--- src/rtl/circ_buf_self_trig.sv ---
// circ_buf_self_trig
// Self-trigger discriminator placed in front of the circular-buffer-to-DDR3
// mover. Watches ADC sample pairs as they enter the circular buffer, detects
// threshold crossings with hysteresis re-arm and holdoff, pushes the buffer
// write address of each trigger into the trigger-address FIFO and latches a
// 42-bit time stamp ({41-bit time counter, index of first crossing sample}).
//
// Build option: define CIRC_BUF_SELFTRIG_DROP_CNT_EN to build the saturating
// dropped-trigger counter; when undefined dropped_trig_cnt reads 0 and
// triggers that meet a full FIFO are silently discarded.

module circ_buf_self_trig (
   input  logic        adc_clk,
   input  logic        reset_clk_adc_n,
   input  logic        cbuf_trig_en,
   input  logic        time_clr,
   input  logic [25:0] adc_dat,
   input  logic        adc_dat_valid,
   input  logic [15:0] circ_buf_wr_addr,
   input  logic [11:0] trig_threshold,
   input  logic        trig_polarity,
   input  logic [7:0]  trig_hyst,
   input  logic [15:0] trig_holdoff,
   input  logic        trig_fifo_full,
   output logic        trig_fifo_wr_en,
   output logic [15:0] trig_fifo_wr_addr,
   output logic [41:0] trigger_time,
   output logic        trig_armed,
   output logic [15:0] dropped_trig_cnt
);

   typedef enum logic [1:0] {
      ST_IDLE,
      ST_WAIT_REARM,
      ST_ARMED,
      ST_HOLDOFF
   } stateT;

   stateT       r_state;
   stateT       w_nextState;

   logic [40:0] r_timeCnt;

   logic        r_s1Valid;
   logic        r_s1Over0;
   logic        r_s1Over1;
   logic        r_s1BelowRearm;
   logic        r_s1FirstIdx;
   logic [15:0] r_s1Addr;
   logic [40:0] r_s1Time;

   logic [15:0] r_holdCnt;

   logic        r_wrEn;
   logic [15:0] r_wrAddr;
   logic [41:0] r_trigTime;

   logic [11:0] w_sample0;
   logic [11:0] w_sample1;
   logic        w_unusedOverRange;
   logic [12:0] w_levelSum;
   logic [11:0] w_hystExt;
   logic [11:0] w_rearmLevel;
   logic        w_over0;
   logic        w_over1;
   logic        w_belowRearm;
   logic        w_trig;
   logic        w_write;

   assign w_sample0         = adc_dat[11:0];
   assign w_sample1         = adc_dat[23:12];
   // Over-range flags travel with the data but take no part in the decision.
   assign w_unusedOverRange = ^adc_dat[25:24];

   // Free-running time stamp counter; a clear wins over the increment.
   always_ff @(posedge adc_clk or negedge reset_clk_adc_n) begin
      if (!reset_clk_adc_n) begin
         r_timeCnt <= '0;
      end else if (time_clr) begin
         r_timeCnt <= '0;
      end else begin
         r_timeCnt <= r_timeCnt + 41'd1;
      end
   end

   // Crossing tests and the saturating re-arm level for the current sample pair.
   always_comb begin
      w_hystExt    = {4'd0, trig_hyst};
      w_levelSum   = {1'b0, trig_threshold} + {5'd0, trig_hyst};
      w_rearmLevel = 12'd0;
      if (trig_polarity) begin
         w_rearmLevel = w_levelSum[12] ? 12'hFFF : w_levelSum[11:0];
      end else if (trig_threshold >= w_hystExt) begin
         w_rearmLevel = trig_threshold - w_hystExt;
      end
      if (trig_polarity) begin
         w_over0      = (w_sample0 < trig_threshold);
         w_over1      = (w_sample1 < trig_threshold);
         w_belowRearm = (w_sample0 >= w_rearmLevel) && (w_sample1 >= w_rearmLevel);
      end else begin
         w_over0      = (w_sample0 > trig_threshold);
         w_over1      = (w_sample1 > trig_threshold);
         w_belowRearm = (w_sample0 <= w_rearmLevel) && (w_sample1 <= w_rearmLevel);
      end
   end

   // Stage 1: capture the crossing flags with the address and time they belong to.
   always_ff @(posedge adc_clk or negedge reset_clk_adc_n) begin
      if (!reset_clk_adc_n) begin
         r_s1Valid      <= 1'b0;
         r_s1Over0      <= 1'b0;
         r_s1Over1      <= 1'b0;
         r_s1BelowRearm <= 1'b0;
         r_s1FirstIdx   <= 1'b0;
         r_s1Addr       <= '0;
         r_s1Time       <= '0;
      end else begin
         r_s1Valid <= adc_dat_valid;
         if (adc_dat_valid) begin
            r_s1Over0      <= w_over0;
            r_s1Over1      <= w_over1;
            r_s1BelowRearm <= w_belowRearm;
            r_s1FirstIdx   <= ~w_over0;
            r_s1Addr       <= circ_buf_wr_addr;
            r_s1Time       <= r_timeCnt;
         end
      end
   end

   // FSM state register.
   always_ff @(posedge adc_clk or negedge reset_clk_adc_n) begin
      if (!reset_clk_adc_n) begin
         r_state <= ST_IDLE;
      end else begin
         r_state <= w_nextState;
      end
   end

   // FSM next state; only valid stage-1 words move it, disable always wins.
   always_comb begin
      w_nextState = r_state;
      if (!cbuf_trig_en) begin
         w_nextState = ST_IDLE;
      end else if (r_s1Valid) begin
         case (r_state)
            ST_IDLE: begin
               w_nextState = ST_WAIT_REARM;
            end
            ST_WAIT_REARM: begin
               if (r_s1BelowRearm) begin
                  w_nextState = ST_ARMED;
               end
            end
            ST_ARMED: begin
               if (r_s1Over0 || r_s1Over1) begin
                  w_nextState = (trig_holdoff == 16'd0) ? ST_WAIT_REARM : ST_HOLDOFF;
               end
            end
            ST_HOLDOFF: begin
               if (r_holdCnt <= 16'd1) begin
                  w_nextState = ST_WAIT_REARM;
               end
            end
            default: begin
               w_nextState = ST_IDLE;
            end
         endcase
      end
   end

   // FSM outputs: armed flag and the trigger / FIFO-write decisions.
   always_comb begin
      trig_armed = (r_state == ST_ARMED);
      w_trig     = r_s1Valid && cbuf_trig_en && (r_state == ST_ARMED) &&
                   (r_s1Over0 || r_s1Over1);
      w_write    = w_trig && !trig_fifo_full;
   end

   // Holdoff counter: loaded on a trigger, counts valid words down in HOLDOFF.
   always_ff @(posedge adc_clk or negedge reset_clk_adc_n) begin
      if (!reset_clk_adc_n) begin
         r_holdCnt <= '0;
      end else if (!cbuf_trig_en) begin
         r_holdCnt <= '0;
      end else if (w_trig && (trig_holdoff != 16'd0)) begin
         r_holdCnt <= trig_holdoff;
      end else if (r_s1Valid && (r_state == ST_HOLDOFF) && (r_holdCnt != 16'd0)) begin
         r_holdCnt <= r_holdCnt - 16'd1;
      end
   end

   // FIFO write strobe, address and time stamp of the last accepted trigger.
   always_ff @(posedge adc_clk or negedge reset_clk_adc_n) begin
      if (!reset_clk_adc_n) begin
         r_wrEn     <= 1'b0;
         r_wrAddr   <= '0;
         r_trigTime <= '0;
      end else begin
         r_wrEn <= w_write;
         if (w_write) begin
            r_wrAddr   <= r_s1Addr;
            r_trigTime <= {r_s1Time, r_s1FirstIdx};
         end
      end
   end

   assign trig_fifo_wr_en   = r_wrEn;
   assign trig_fifo_wr_addr = r_wrAddr;
   assign trigger_time      = r_trigTime;

`ifdef CIRC_BUF_SELFTRIG_DROP_CNT_EN
   logic [15:0] r_dropCnt;
   logic        w_drop;

   assign w_drop = w_trig && trig_fifo_full;

   // Saturating count of triggers lost because the FIFO was full.
   always_ff @(posedge adc_clk or negedge reset_clk_adc_n) begin
      if (!reset_clk_adc_n) begin
         r_dropCnt <= '0;
      end else if (w_drop && (r_dropCnt != 16'hFFFF)) begin
         r_dropCnt <= r_dropCnt + 16'd1;
      end
   end

   assign dropped_trig_cnt = r_dropCnt;
`else
   assign dropped_trig_cnt = 16'd0;
`endif

endmodule

--- config.mk ---
export PLATFORM = asap7
export DESIGN_NAME = circ_buf_self_trig
export DESIGN_NICKNAME = d
export VERILOG_FILES = /design/src/rtl/circ_buf_self_trig.sv
export SDC_FILE = /design/constraint.sdc
export NUM_CORES = 1
export LEC_CHECK = 0
export ABC_AREA = 1
export BUFFER_PORTS_ARGS = -buffer_cell BUFx2_ASAP7_75t_R
export CORE_MARGIN = 1.2
export CORE_UTILIZATION = 47
export CORNER = BC
export CTS_BUF_LIST = BUFx4_ASAP7_75t_R BUFx8_ASAP7_75t_R
export CTS_CLUSTER_SIZE = 8
export DETAILED_ROUTE_END_ITERATION = 12
export HOLD_SLACK_MARGIN = 10.0
export PLACE_DENSITY = 0.71
export SLEW_MARGIN = 20
export SYNTH_ARGS = -nofsm -noshare
export SYNTH_HDL_FRONTEND = slang
export SYNTH_SLANG_ARGS = --single-unit
--- constraint.sdc ---
# times in ps, capacitances in fF
create_clock -name adc_clk -period 350 [get_ports adc_clk]
set_clock_uncertainty 5 [all_clocks]
set_input_delay 35 -clock adc_clk [delete_from_list [all_inputs] [get_ports adc_clk]]
set_output_delay 35 -clock adc_clk [all_outputs]
set_load 0.5 [all_outputs]
**Word level (Yosys, flattened, before mapping)**

Index checks and enable logic that the tools add are counted.

- $add $sub $neg: 4
- Order comparisons: 10
- Equal/unequal tests: 8
- Muxes and demuxes: 17
- Bitwise gates (word level): 1
- Reductions and logical operators: 16

Operator list:

| operator | count |
|---|---|
| $mux 16 | 3 |
| $add 41x1->41 const B | 1 |
| $mux 41 | 1 |
| $mux 12 | 3 |
| $reduce_bool 16->1 | 2 |
| $ge 12x12->1 | 2 |
| $gt 12x12->1 | 2 |
| $le 12x12->1 | 2 |
| $lt 12x12->1 | 2 |
| $le 16x1->1 const B | 1 |
| $logic_not 16->1 | 1 |
| $sub 16x1->16 const B | 1 |
| $add 12x8->13 | 1 |
| $ge 12x8->1 | 1 |
| $mux 2 | 6 |
| $sub 12x8->12 | 1 |
| $logic_and 1x1->1 | 9 |
| $pmux 2 s4 | 1 |
| $ne 3x3->1 const B | 2 |
| $eq 2x2->1 const B | 2 |
| $reduce_and 4->1 | 1 |
| $mux 1 | 3 |
| $ne 3x1->1 const B | 1 |
| $ne 3x2->1 const B | 1 |
| 6 further kinds | 6 |

- Bits in registers: 180
- Input bits: 85
- Output and inout bits: 76
- Word-level logic and storage cells: 69

**Logic depth before layout (Yosys ltp)**

Gate-level depths: netlist of the first run.

- Depth after elaboration: 6
- Gate-level depth with buffers: 21
- Mapped depth without buffers: 20

**Worst setup path before layout of the first run**

Ideal clock, no wire load.

- Path kind: input-to-reg
- From: input trig_threshold[1]
- To: register r_s1BelowRearm
- Setup time: 15.0 ps
- Arrival: 324.4 ps
- Required time: 330.0 ps
- Path slack: 5.6 ps
- Stages: 18
- Path through: BUFx2 -> INVx1 -> FAx1 -> MAJx2 -> AOI21x1 -> NOR2x1 -> NOR2x2 -> NAND3x1 -> NAND2x1 -> INVx1 -> OAI21x1 -> XOR2x1 -> NOR2x2 -> NAND2x2 -> NOR3x1 -> OAI21x1 -> NAND3x1 -> AOI21x1

- Longest elaborated chain between the ends: 6
- Elaborated cells between the ends (all ways): 13
- Those cells by class: add/sub (2); order compare (5); mux (4); reduce/logical (2)

RTL lines:

| item | line | text |
|---|---|---|
| start, declared | 20 | `input logic [11:0] trig_threshold,` |
| $add 12x8->13 (tied with other cells) | 89 | `w_levelSum = {1'b0, trig_threshold} + {5'd0, trig_hyst};` |
| $mux 12 (on tied branches) | 92, 93 |  |
| $mux 12 * | 91 | `if (trig_polarity) begin` |
| $le 12x12->1 or $ge 12x12->1 (tied branches) | 103, 99 |  |
| $logic_and 1x1->1 (on tied branches) | 103, 99 |  |
| $mux 1 * | 96 | `if (trig_polarity) begin` |
| end signal, assigned | 122 | `r_s1BelowRearm <= w_belowRearm;` |
| end, declared | 47 | `logic r_s1BelowRearm;` |

Every way passes the cells marked *; elsewhere a longest branch is shown, timed or not.
A chain may end at the register's enable or synchronous reset.

**Worst setup path in the final report of the first run**

- From: register r_timeCnt[0]
- To: register r_timeCnt[39]

- Longest elaborated chain between the ends: 2

RTL lines:

| item | line | text |
|---|---|---|
| start, declared | 42 | `logic [40:0] r_timeCnt;` |
| start signal, assigned | 82 | `r_timeCnt <= r_timeCnt + 41'd1;` |
| $add 41x1->41 | 82 |  |
| $mux 41 | 79 | `end else if (time_clr) begin` |

Every way passes these cells.

==> metrics.cfg, run 1 <==
[setup_path]
critPathKind = reg2reg
cp_max_fo = 7
required_ps = 395
reg2reg_depth = 14
arrival_ps = 380
endpoint_kind = register
start_kind = register

[clocking]
cts_tree = done
clk_pin_slew_ps = 17
clock_path_buffers = 2
cts_made_buffers = 17
htree_levels = 4
cts-root-buf = BUFx4
cts.sinks = 180
clk_latency_ps = 65

[yosys]
syn_avg_cell_area_um2 = 0.130
synth.ff_latch_count = 180
ys_types = 41
synth_most_common_cell = INVx1
synthArstFlopShare_pct = 100
synth_area_leaders = DFFASRHQNx1 (40%), NAND2x1 (8.0%), NOR2x1 (7.7%)
synthesis.area_um2 = 170
syn_inst = 1309
netlist_top_cells_count = INVx1 (215), DFFASRHQNx1 (180), NAND2x1 (155)
ys_seq_area_share_pct = 40.2
synth_top_cell_by_area = DFFASRHQNx1
synth_warnings = 1
netlist.area_leader.share_pct = 40.2
synth_ff_type = DFFASRHQNx1

[placement]
gp_congestion = 0.573
port_buffers = 142
dp_hpwl_um = 2570
dpl_cell_area_um2 = 191

[route]
vias_per_cell = 6.55
wl_per_cell_um = 1.81
drt-m2-wl_um = 1330
drt_iter0_drc = 197
routed_wl_um = 3400
wl_m3_um = 1670
ant_nets = 0
via_count = 12300
dr.pass1.iters = 4
drc = 0
wl_m4_um = 301

[grt]
grt_pass1_wl_um = 5590
track_usage_pct = 9.19
grt_pass1_vias = 11400
grt_max_degree = 62
grt_remaining_overflow = 0

[floorplanning]
die_w_um = 21.4
coreArea_um2 = 353
die-area_um2 = 458
io_pins = 161
rows = 69
start_util_pct = 48.1
die_h_um = 21.4

[power]
power_mw = 2.53
leakagePower_nw = 101
power.density_nw_per_um2 = 12500
ir_drop_mv = 4.22

[worst_hold_path]
hold_class = in2reg
whs_path_depth = 5

[timing]
holdWs_ps = 12.0
setup-tns-final_ps = 0
setup_violations = 0
tightest_slew_ps = 191
slew_headroom_pct = 40.3
min_period_ps = 335
fmax_ghz = 2.98
rsz0062_at_grt = false
min_period_over_period_pct = 95.7
slew_violations = 0
hold_violations = 0

[run]
drv_cap = 0

[final_layout]
drive_gt1_share_pct = 29.2
final_area_um2 = 202
antenna_cells = 0
final_nets = 1809
syn_to_final_growth_pct = 19.2
post-route-util_pct = 57.3

[outcome]
status = completed

worst paths after layout:
check | startpoint | to | slack, ps
max in group asynchronous | reset_clk_adc_n | r_timeCnt[1] | 260
min in group asynchronous | reset_clk_adc_n | r_timeCnt[37] | 14
worst max-delay path | r_timeCnt[0] | r_timeCnt[39] | 15
worst min register to register | r_s1Over1 | r_s1Over1 | 34
worst min-delay path | circ_buf_wr_addr[2] | r_s1Addr[2] | 12
worst max register to register | r_timeCnt[0] | r_timeCnt[39] | 15
state kept, by name, indices dropped and copies added, names as in the netlist:
register	cells
trigger_time	42
r_s1Time	41
r_timeCnt	41
r_holdCnt	16
r_s1Addr	16
trig_fifo_wr_addr	16
r_state	2
r_s1BelowRearm	1
r_s1FirstIdx	1
r_s1Over0	1
r_s1Over1	1
r_s1Valid	1
trig_fifo_wr_en	1
layout make-up:
class | instances | area (um2)
sequential | 180 | 68.2
timing repair buffer | 261 | 19.8
clock inverter | 13 | 1.78
multi-input combinational | 843 | 86.9
clock buffer | 19 | 3.25
tap | 138 | 4.02
tie | 196 | 8.57
fill | 1897 | 151
inverter | 223 | 9.87
cell usage in the layout (no fill, tap or decap), drive strengths merged, types with 2 or more instances in the layout:
cell       count
AND2          32
AND3          47
AND4           4
AND5           7
AO21         115
AO22          14
AO32           2
AOI21         43
AOI22          4
BUF          280
CKINVDC        3
DFFASRHQN    180
FA             2
INV          233
MAJ            8
NAND2        173
NAND3         13
NOR2         159
NOR3           5
OA21          82
OA211         13
OAI21         52
OAI22          8
OR2            5
OR4            8
OR5            2
TIEHI        180
TIELO         16
XNOR2         12
XOR2          30
through the flow:
stage	cells	setup slack, ps
final	1873	15.0
after global routing	1873	1.22
after CTS	1871	14.5
after detailed placement	1750	4.03
after global placement	1750	7.74
after floorplan	1503	5.63
metal layers:
layer  track usage [%]  part of all wire [%]  vias up
M5                2.26                   2.8        0
M6                   0                     0        0
M7                   0                     0        -
M2                21.8                    39     6726
M4                2.51                   8.9      105
M1                   -                     -     4775
M3                18.4                    49      657
critical path, stage by stage (launching register included):
cell         delay (ps)
DFFASRHQNx1          46
NOR2x1               18
AND3x1               26
NAND2x1              14
NOR2x1               16
AND3x1               27
AND3x2               27
AND3x2               24
AND2x4               20
NAND2x2              12
NOR2x2               15
NAND2x1              14
NOR2x1               18
AO21x1               16
AND3x2               19
where the power goes:
| part | switching [mW] | total [mW] | internal [mW] | leakage (nW) |
|---|---|---|---|---|
| sequential | 0.0776 | 0.897 | 0.819 | 19.5 |
| clock | 0.302 | 0.566 | 0.264 | 3.68 |
| combinational | 0.510 | 1.07 | 0.558 | 78.0 |
repair_timing:
item / CTS / global route
endpoints found under the hold margin: 69 / 2
hold buffers: 89 / 2
gates resized for setup: 0 / 0
setup buffers: 0 / 0
kinds of logic (layout without fill, tap and decap cells):
| group | count (synthesis) | after routing | synth area share [%] |
|---|---|---|---|
| adder cells (fa/ha/maj) | 10 | 10 | 0.858 |
| AO/OA/AOI/OAI | 335 | 335 | 20.7 |
| flip-flops | 180 | 180 | 40.2 |
| AND/OR/NAND/NOR | 456 | 456 | 25.5 |
| buffers and inverters | 284 | 516 | 8.63 |
| XOR/XNOR | 42 | 42 | 4.03 |
| other | 2 | 196 | 0.0515 |
(Power assumes the default switching activity.)
==> run 2, diff against run 1 <==
--- a/config.mk
+++ b/config.mk
@@ -8,13 +8,13 @@
 export ABC_AREA = 1
 export BUFFER_PORTS_ARGS = -buffer_cell BUFx2_ASAP7_75t_R
 export CORE_MARGIN = 1.2
-export CORE_UTILIZATION = 47
+export CORE_UTILIZATION = 55
 export CORNER = BC
 export CTS_BUF_LIST = BUFx4_ASAP7_75t_R BUFx8_ASAP7_75t_R
 export CTS_CLUSTER_SIZE = 8
 export DETAILED_ROUTE_END_ITERATION = 12
 export HOLD_SLACK_MARGIN = 10.0
-export PLACE_DENSITY = 0.71
+export PLACE_DENSITY = 0.81
 export SLEW_MARGIN = 20
 export SYNTH_ARGS = -nofsm -noshare
 export SYNTH_HDL_FRONTEND = slang
==> run 2 against run 1 <==
Fmax decreased by 0.71%; routed wire length decreased by 4.0%; final area increased by 0.42%; worst hold slack lost 2.8 ps; largest power group unchanged; sequential cell count did not move; global-route usage increased by 0.80 points; non-clock buffer count down 7; total power increased by 1.4%; sequential power is essentially flat; register-to-register slack lost 2 ps; combinational power about the same.
==> metrics.cfg, run 2 (synthesized netlist as in run 1, its figures left out) <==
[setup_path]
endpoint_kind = register
arrival_ps = 377  ; -3 ps
start_kind = register
cp_max_fo = 7  ; unchanged
critPathKind = reg2reg
required_ps = 389  ; -6 ps

[power]
power_mw = 2.57  ; +1.4%
power.density_nw_per_um2 = 12600  ; +0.98%
leakagePower_nw = 101  ; +0.16%
ir_drop_mv = 3.99  ; -5.5%

[timing]
fmax_ghz = 2.96  ; -0.71%
hold_violations = 0  ; unchanged
slew_headroom_pct = 40.4  ; +0.089 points
setup_violations = 0  ; unchanged
min_period_ps = 337  ; +2.38 ps
tightest_slew_ps = 191  ; -0.283 ps
rsz0062_at_grt = false
setup-tns-final_ps = 0  ; unchanged
min_period_over_period_pct = 96.4  ; +0.68 points
slew_violations = 0  ; unchanged

[final_layout]
antenna_cells = 0  ; unchanged
multi_input_area_um2 = 86.9  ; unchanged
final_cell_mix = BUFx2 (224), INVx1 (215), DFFASRHQNx1 (180), TIEHIx1 (180), NAND2x1 (155)
syn_to_final_growth_pct = 19.7
largest_reg_flops = 42  ; unchanged
drive_gt1_share_pct = 28.9  ; -0.29 points
final_common_cell = BUFx2
regArea_um2 = 68.2  ; unchanged
fillers = 1628  ; -14%
final_nets = 1802  ; -0.39%
post-route-util_pct = 67.2  ; +9.9 points

[floorplanning]
coreArea_um2 = 302  ; -14%
die-area_um2 = 399  ; -13%
rows = 64  ; -7.2%
die_w_um = 20.0  ; -6.7%
io_pins = 161  ; unchanged
die_h_um = 20.0  ; -6.7%
start_util_pct = 56.2  ; +8.1 points

[grt]
grt_pass1_vias = 11300  ; -1.2%
grt_remaining_overflow = 0  ; unchanged
grt_max_degree = 76  ; +23%
grt_pass1_wl_um = 5410  ; -3.3%
track_usage_pct = 9.99  ; +0.80 points

[clocking]
cts_tree = done
cts.sinks = 180  ; unchanged
clk_latency_ps = 64  ; about the same
cts-root-buf = BUFx4
clk_pin_slew_ps = 17  ; about the same
htree_levels = 4  ; unchanged
cts_made_buffers = 17  ; unchanged
postCtsSetupBuffers = 0  ; unchanged
clock_path_buffers = 2  ; unchanged

[route]
wl_per_cell_um = 1.76  ; -3.2%
dr.pass1.iters = 4  ; unchanged
ant_nets = 0  ; unchanged
via_count = 12200  ; -0.17%
drc = 0  ; unchanged
vias_per_cell = 6.60  ; +0.74%
routed_wl_um = 3260  ; -4.0%
drt_iter0_drc = 225  ; +14%

[placement]
dp_hpwl_um = 2500  ; -2.6%
gp_congestion = 0.582  ; +1.5%
port_buffers = 142  ; unchanged

[outcome]
status = completed

[run]
drv_cap = 0  ; unchanged

[worst_hold_path]
hold_class = in2reg

-- run 2: cell types whose count changed in the layout (fill, tap and decap cells not counted), moves of 2 or more --
| cell | change |
|---|---|
| BUFx3 | -2 |
| CKINVDCx6p67 | +6 |
| CKINVDCx8 | +3 |
| BUFx8 | -2 |
| INVx3 | -2 |
| CKINVDCx5p33 | -3 |
| BUFx6f | +2 |
| INVx2 | -3 |
| BUFx2 | -7 |
-- run 2: metal layers --
metal	track usage (%)	wire length, um
M3	20.0	1600
M7	0	0
M5	2.23	95
M4	2.37	315
M2	24.2	1250
M6	0	0
-- run 2: final cells by class --
type / instances / share of cell area (%)
clock buffer: 18 / 1.48
clock inverter: 14 / 1.75
inverter: 223 / 4.86
multi-input combinational: 843 / 42.8
sequential: 180 / 33.6
tap: 128 / 1.84
tie: 196 / 4.22
timing repair buffer: 254 / 9.53
-- run 2: metrics by stage --
| step | setup WS (ps) | instances | area [um2] | hold WS (ps) |
|---|---|---|---|---|
| 5_1_grt | 0.640 | 1856 | 203 | 10.0 |
| 2_1_floorplan | 5.63 | 1503 | 178 | 13.1 |
| 3_3_place_gp | 11.4 | 1740 | 191 | 34.6 |
| 3_5_place_dp | 8.80 | 1740 | 191 | 34.6 |
| 6_report | 12.6 | 1856 | 203 | 9.22 |
| 4_1_cts | 15.0 | 1855 | 203 | 10.1 |
-- run 2: power breakdown --
group / internal (mW) / total (mW) / switching [mW]
Clock: 0.263 / 0.602 / 0.338
Sequential: 0.818 / 0.897 / 0.0786
Combinational: 0.556 / 1.07 / 0.513
Total: 1.64 / 2.57 / 0.930
-- run 2: worst paths after layout --
| path | start | to | slack (ps) | cells past startpoint |
|---|---|---|---|---|
| min in group asynchronous | reset_clk_adc_n | r_holdCnt[11] | 24 | 4 |
| worst min-delay path | adc_dat_valid | r_s1Valid | 9 | 2 |
| worst min register to register | r_s1Over1 | r_s1Over1 | 35 | 1 |
| max in group asynchronous | reset_clk_adc_n | r_timeCnt[25] | 200 | 5 |
| worst max-delay path | r_timeCnt[1] | r_timeCnt[39] | 13 | 14 |
| worst max register to register | r_timeCnt[1] | r_timeCnt[39] | 13 | 14 |
-- run 2: what timing repair did --
item	in CTS	in global routing
endpoints found under the hold margin	121	2
setup endpoints to repair	0	0
hold buffers	83	1
resized for setup	0	0
-- run 2: critical path: stages, from the launching register on --
cell and delay [ps]:
DFFASRHQNx1 46, NOR2x1 20, AND3x1 27, NAND2x1 14, NOR2x1 18, AND3x1 28
AND3x2 27, AND3x2 24, AND2x4 20, NAND2x2 13, NOR2x2 15, NAND2x1 14
NOR2x1 12, AO21x1 15, AND3x2 19
==> run 3, diff against run 2 <==
--- a/config.mk
+++ b/config.mk
@@ -8,13 +8,14 @@
 export ABC_AREA = 1
 export BUFFER_PORTS_ARGS = -buffer_cell BUFx2_ASAP7_75t_R
 export CORE_MARGIN = 1.2
-export CORE_UTILIZATION = 55
+export CORE_UTILIZATION = 60
 export CORNER = BC
 export CTS_BUF_LIST = BUFx4_ASAP7_75t_R BUFx8_ASAP7_75t_R
 export CTS_CLUSTER_SIZE = 8
 export DETAILED_ROUTE_END_ITERATION = 12
 export HOLD_SLACK_MARGIN = 10.0
-export PLACE_DENSITY = 0.81
+export PLACE_DENSITY = 0.83
+export SETUP_SLACK_MARGIN = 20.0
 export SLEW_MARGIN = 20
 export SYNTH_ARGS = -nofsm -noshare
 export SYNTH_HDL_FRONTEND = slang
==> constraint.sdc (replaced) <==
# times in ps, capacitances in fF
create_clock -name adc_clk -period 380 [get_ports adc_clk]
set_clock_uncertainty 5 [all_clocks]
set_input_delay 38 -clock adc_clk [delete_from_list [all_inputs] [get_ports adc_clk]]
set_output_delay 38 -clock adc_clk [all_outputs]
set_load 0.5 [all_outputs]
==> run 3 against run 2 <==
First-iteration DRC count rose by 4.4%; combinational power fell by 10%; total power fell by 11%; critical path type unchanged; critical endpoint unchanged.
==> metrics.cfg, run 3 (synthesized netlist as in run 1, its figures left out) <==
[outcome]
status = completed

[route]
wl_per_cell_um = 1.69  ; -3.9%
drc = 0  ; unchanged
ant_nets = 0  ; unchanged
via_count = 12000  ; -1.6%
vias_per_cell = 6.58  ; -0.18%
dr.pass1.iters = 4  ; unchanged
drt_iter0_drc = 235  ; +4.4%
routed_wl_um = 3090  ; -5.2%

[setup_path]
crit_buf_inv = 0  ; unchanged
cpLargestDelayFamily = simple AND/OR/NAND/NOR gates
arrival_ps = 388  ; +12 ps
start_kind = register
reg2reg_depth = 14  ; unchanged
r2r_slack_ps = 31  ; +18 ps
crit_slowest_cell = DFFASRHQNx1
crit_chain = NOR2x1, AND3x1, NAND2x1, NOR2x1, AND3x1, AND3x2, AND3x2, AND2x4, NAND2x2, NOR2x2, NAND2x1, NOR2x1, AO21x1, AND3x2
r2r-end = r_timeCnt[39]
endpoint_kind = register
cp_max_fo = 7  ; unchanged
required_ps = 419  ; +30 ps
cpPeakStageDelay_ps = 45  ; about the same
reg2reg_from = r_timeCnt[0]
critPathKind = reg2reg

[floorplanning]
die_h_um = 19.2  ; -3.7%
die_w_um = 19.2  ; -3.7%
start_util_pct = 61.6  ; +5.4 points
rows = 61  ; -4.7%
die-area_um2 = 370  ; -7.3%
coreArea_um2 = 276  ; -8.8%
io_pins = 161  ; unchanged

[clocking]
cts_made_buffers = 17  ; unchanged
ctsResizeCount = 0  ; unchanged
cts.sinks = 180  ; unchanged
cts_tree = done
holdBufCountCts = 74  ; -11%
cts-root-buf = BUFx4
clk_latency_ps = 60  ; -4 ps
postCtsSetupBuffers = 0  ; unchanged
htree_levels = 4  ; unchanged
clock_path_buffers = 2  ; unchanged
clk_pin_slew_ps = 17  ; about the same

[power]
ir_drop_mv = 5.17  ; +30%
leakagePower_nw = 99.0  ; -2.3%
power.density_nw_per_um2 = 11500  ; -9.2%

[final_layout]
stdcell_count = 1830  ; -1.4%
syn_to_final_growth_pct = 17.5
antenna_cells = 0  ; unchanged
final_common_cell = BUFx2
largest_reg_flops = 42  ; unchanged
drive_gt1_share_pct = 28.0  ; -0.83 points
final_nets = 1783  ; -1.1%
fillers = 1458  ; -10%
final_cell_mix = BUFx2 (218), INVx1 (215), DFFASRHQNx1 (180), TIEHIx1 (180), NAND2x1 (155)

[timing]
setup-tns-final_ps = 0  ; unchanged
slew_violations = 0  ; unchanged
min_period_over_period_pct = 91.9  ; -4.5 points
rsz0062_at_grt = false
tightest_slew_ps = 217  ; +26.6 ps
min_period_ps = 349  ; +12.0 ps
fmax_ghz = 2.86  ; -3.4%
slew_headroom_pct = 32.1  ; -8.3 points
setup_violations = 0  ; unchanged
hold_violations = 0  ; unchanged

[grt]
grt_remaining_overflow = 0  ; unchanged
gr-usage-m2_pct = 22.6  ; -1.6 points
m3_usage_pct = 22.6  ; +2.6 points
busiest_layer = M3
grt_pass1_wl_um = 5110  ; -5.5%
grt_pass1_vias = 11200  ; -0.44%
m4_usage_pct = 2.25  ; -0.12 points
grt_max_degree = 77  ; +1.3%
track_usage_pct = 10.3  ; +0.32 points

[worst_hold_path]
hold_class = in2reg
whs_path_depth = 4  ; +2
min_to = r_holdCnt[5]
hp-start = trig_holdoff[5]

[placement]
port_buffers = 142  ; unchanged
post-place-cells = 1721  ; -1.1%
gp_congestion = 0.547  ; -6.0%
dp_hpwl_um = 2390  ; -4.5%

[run]
drv_cap = 0  ; unchanged

[run 3: report_power, final]
group | leakage, nW | switching (mW) | internal, mW
clock | 3.52 | 0.273 | 0.227
combinational | 76.0 | 0.460 | 0.502
sequential | 19.5 | 0.0720 | 0.754
[run 3: layout make-up]
| cell class | count | area [um2] | area share (%) |
|---|---|---|---|
| timing repair buffer | 235 | 17.6 | 8.80 |
| inverter | 223 | 9.87 | 4.95 |
| tie | 196 | 8.57 | 4.30 |
| clock buffer | 18 | 3.00 | 1.50 |
| clock inverter | 13 | 1.84 | 0.920 |
| multi-input combinational | 843 | 86.9 | 43.6 |
| tap | 122 | 3.56 | 1.78 |
| sequential | 180 | 68.2 | 34.2 |
[run 3: per-layer routing]
| metal | wire length [um] | up-vias | part of all wire (%) |
|---|---|---|---|
| M7 | 0 | - | 0 |
| M3 | 1640 | 639 | 53 |
| M1 | - | 4721 | - |
| M6 | 0 | 0 | 0 |
| M5 | 120 | 0 | 3.9 |
| M2 | 1050 | 6574 | 34 |
| M4 | 279 | 115 | 9.0 |
[run 3: worst register-to-register path, stage by stage, from the launching register on]
cell	delay, ps
DFFASRHQNx1	45
NOR2x1	18
AND3x1	27
NAND2x1	15
NOR2x1	16
AND3x1	28
AND3x2	28
AND3x2	31
AND2x4	23
NAND2x2	15
NOR2x2	16
NAND2x1	15
NOR2x1	18
AO21x1	16
AND3x2	19
[run 3: metrics by stage]
step | instance area (um2) | power [mW] | hold WS [ps] | util, % | worst slack, ps
after floorplan | 178 | 1.55 | 16.1 | - | 32.6
after global placement | 189 | 1.77 | 33.8 | 68.6 | 25.6
after detailed placement | 189 | 1.78 | 33.8 | 68.6 | 20.1
after CTS | 199 | 2.30 | 10.2 | 72.3 | 33.5
after global routing | 200 | 2.37 | 10.5 | 72.4 | 20.7
final | 200 | 2.29 | 13.2 | 72.4 | 30.6
[run 3: worst max path at each step]
stage,startpoint,end,slack [ps],cells past startpoint
floorplan,trig_threshold[1],r_s1BelowRearm,33,18
global placement,trig_threshold[0],r_s1BelowRearm,26,20
detailed placement,trig_hyst[0],r_s1BelowRearm,20,19
CTS,r_timeCnt[1],r_timeCnt[39],34,14
global route,r_timeCnt[1],r_timeCnt[39],21,14
finish,r_timeCnt[0],r_timeCnt[39],31,14
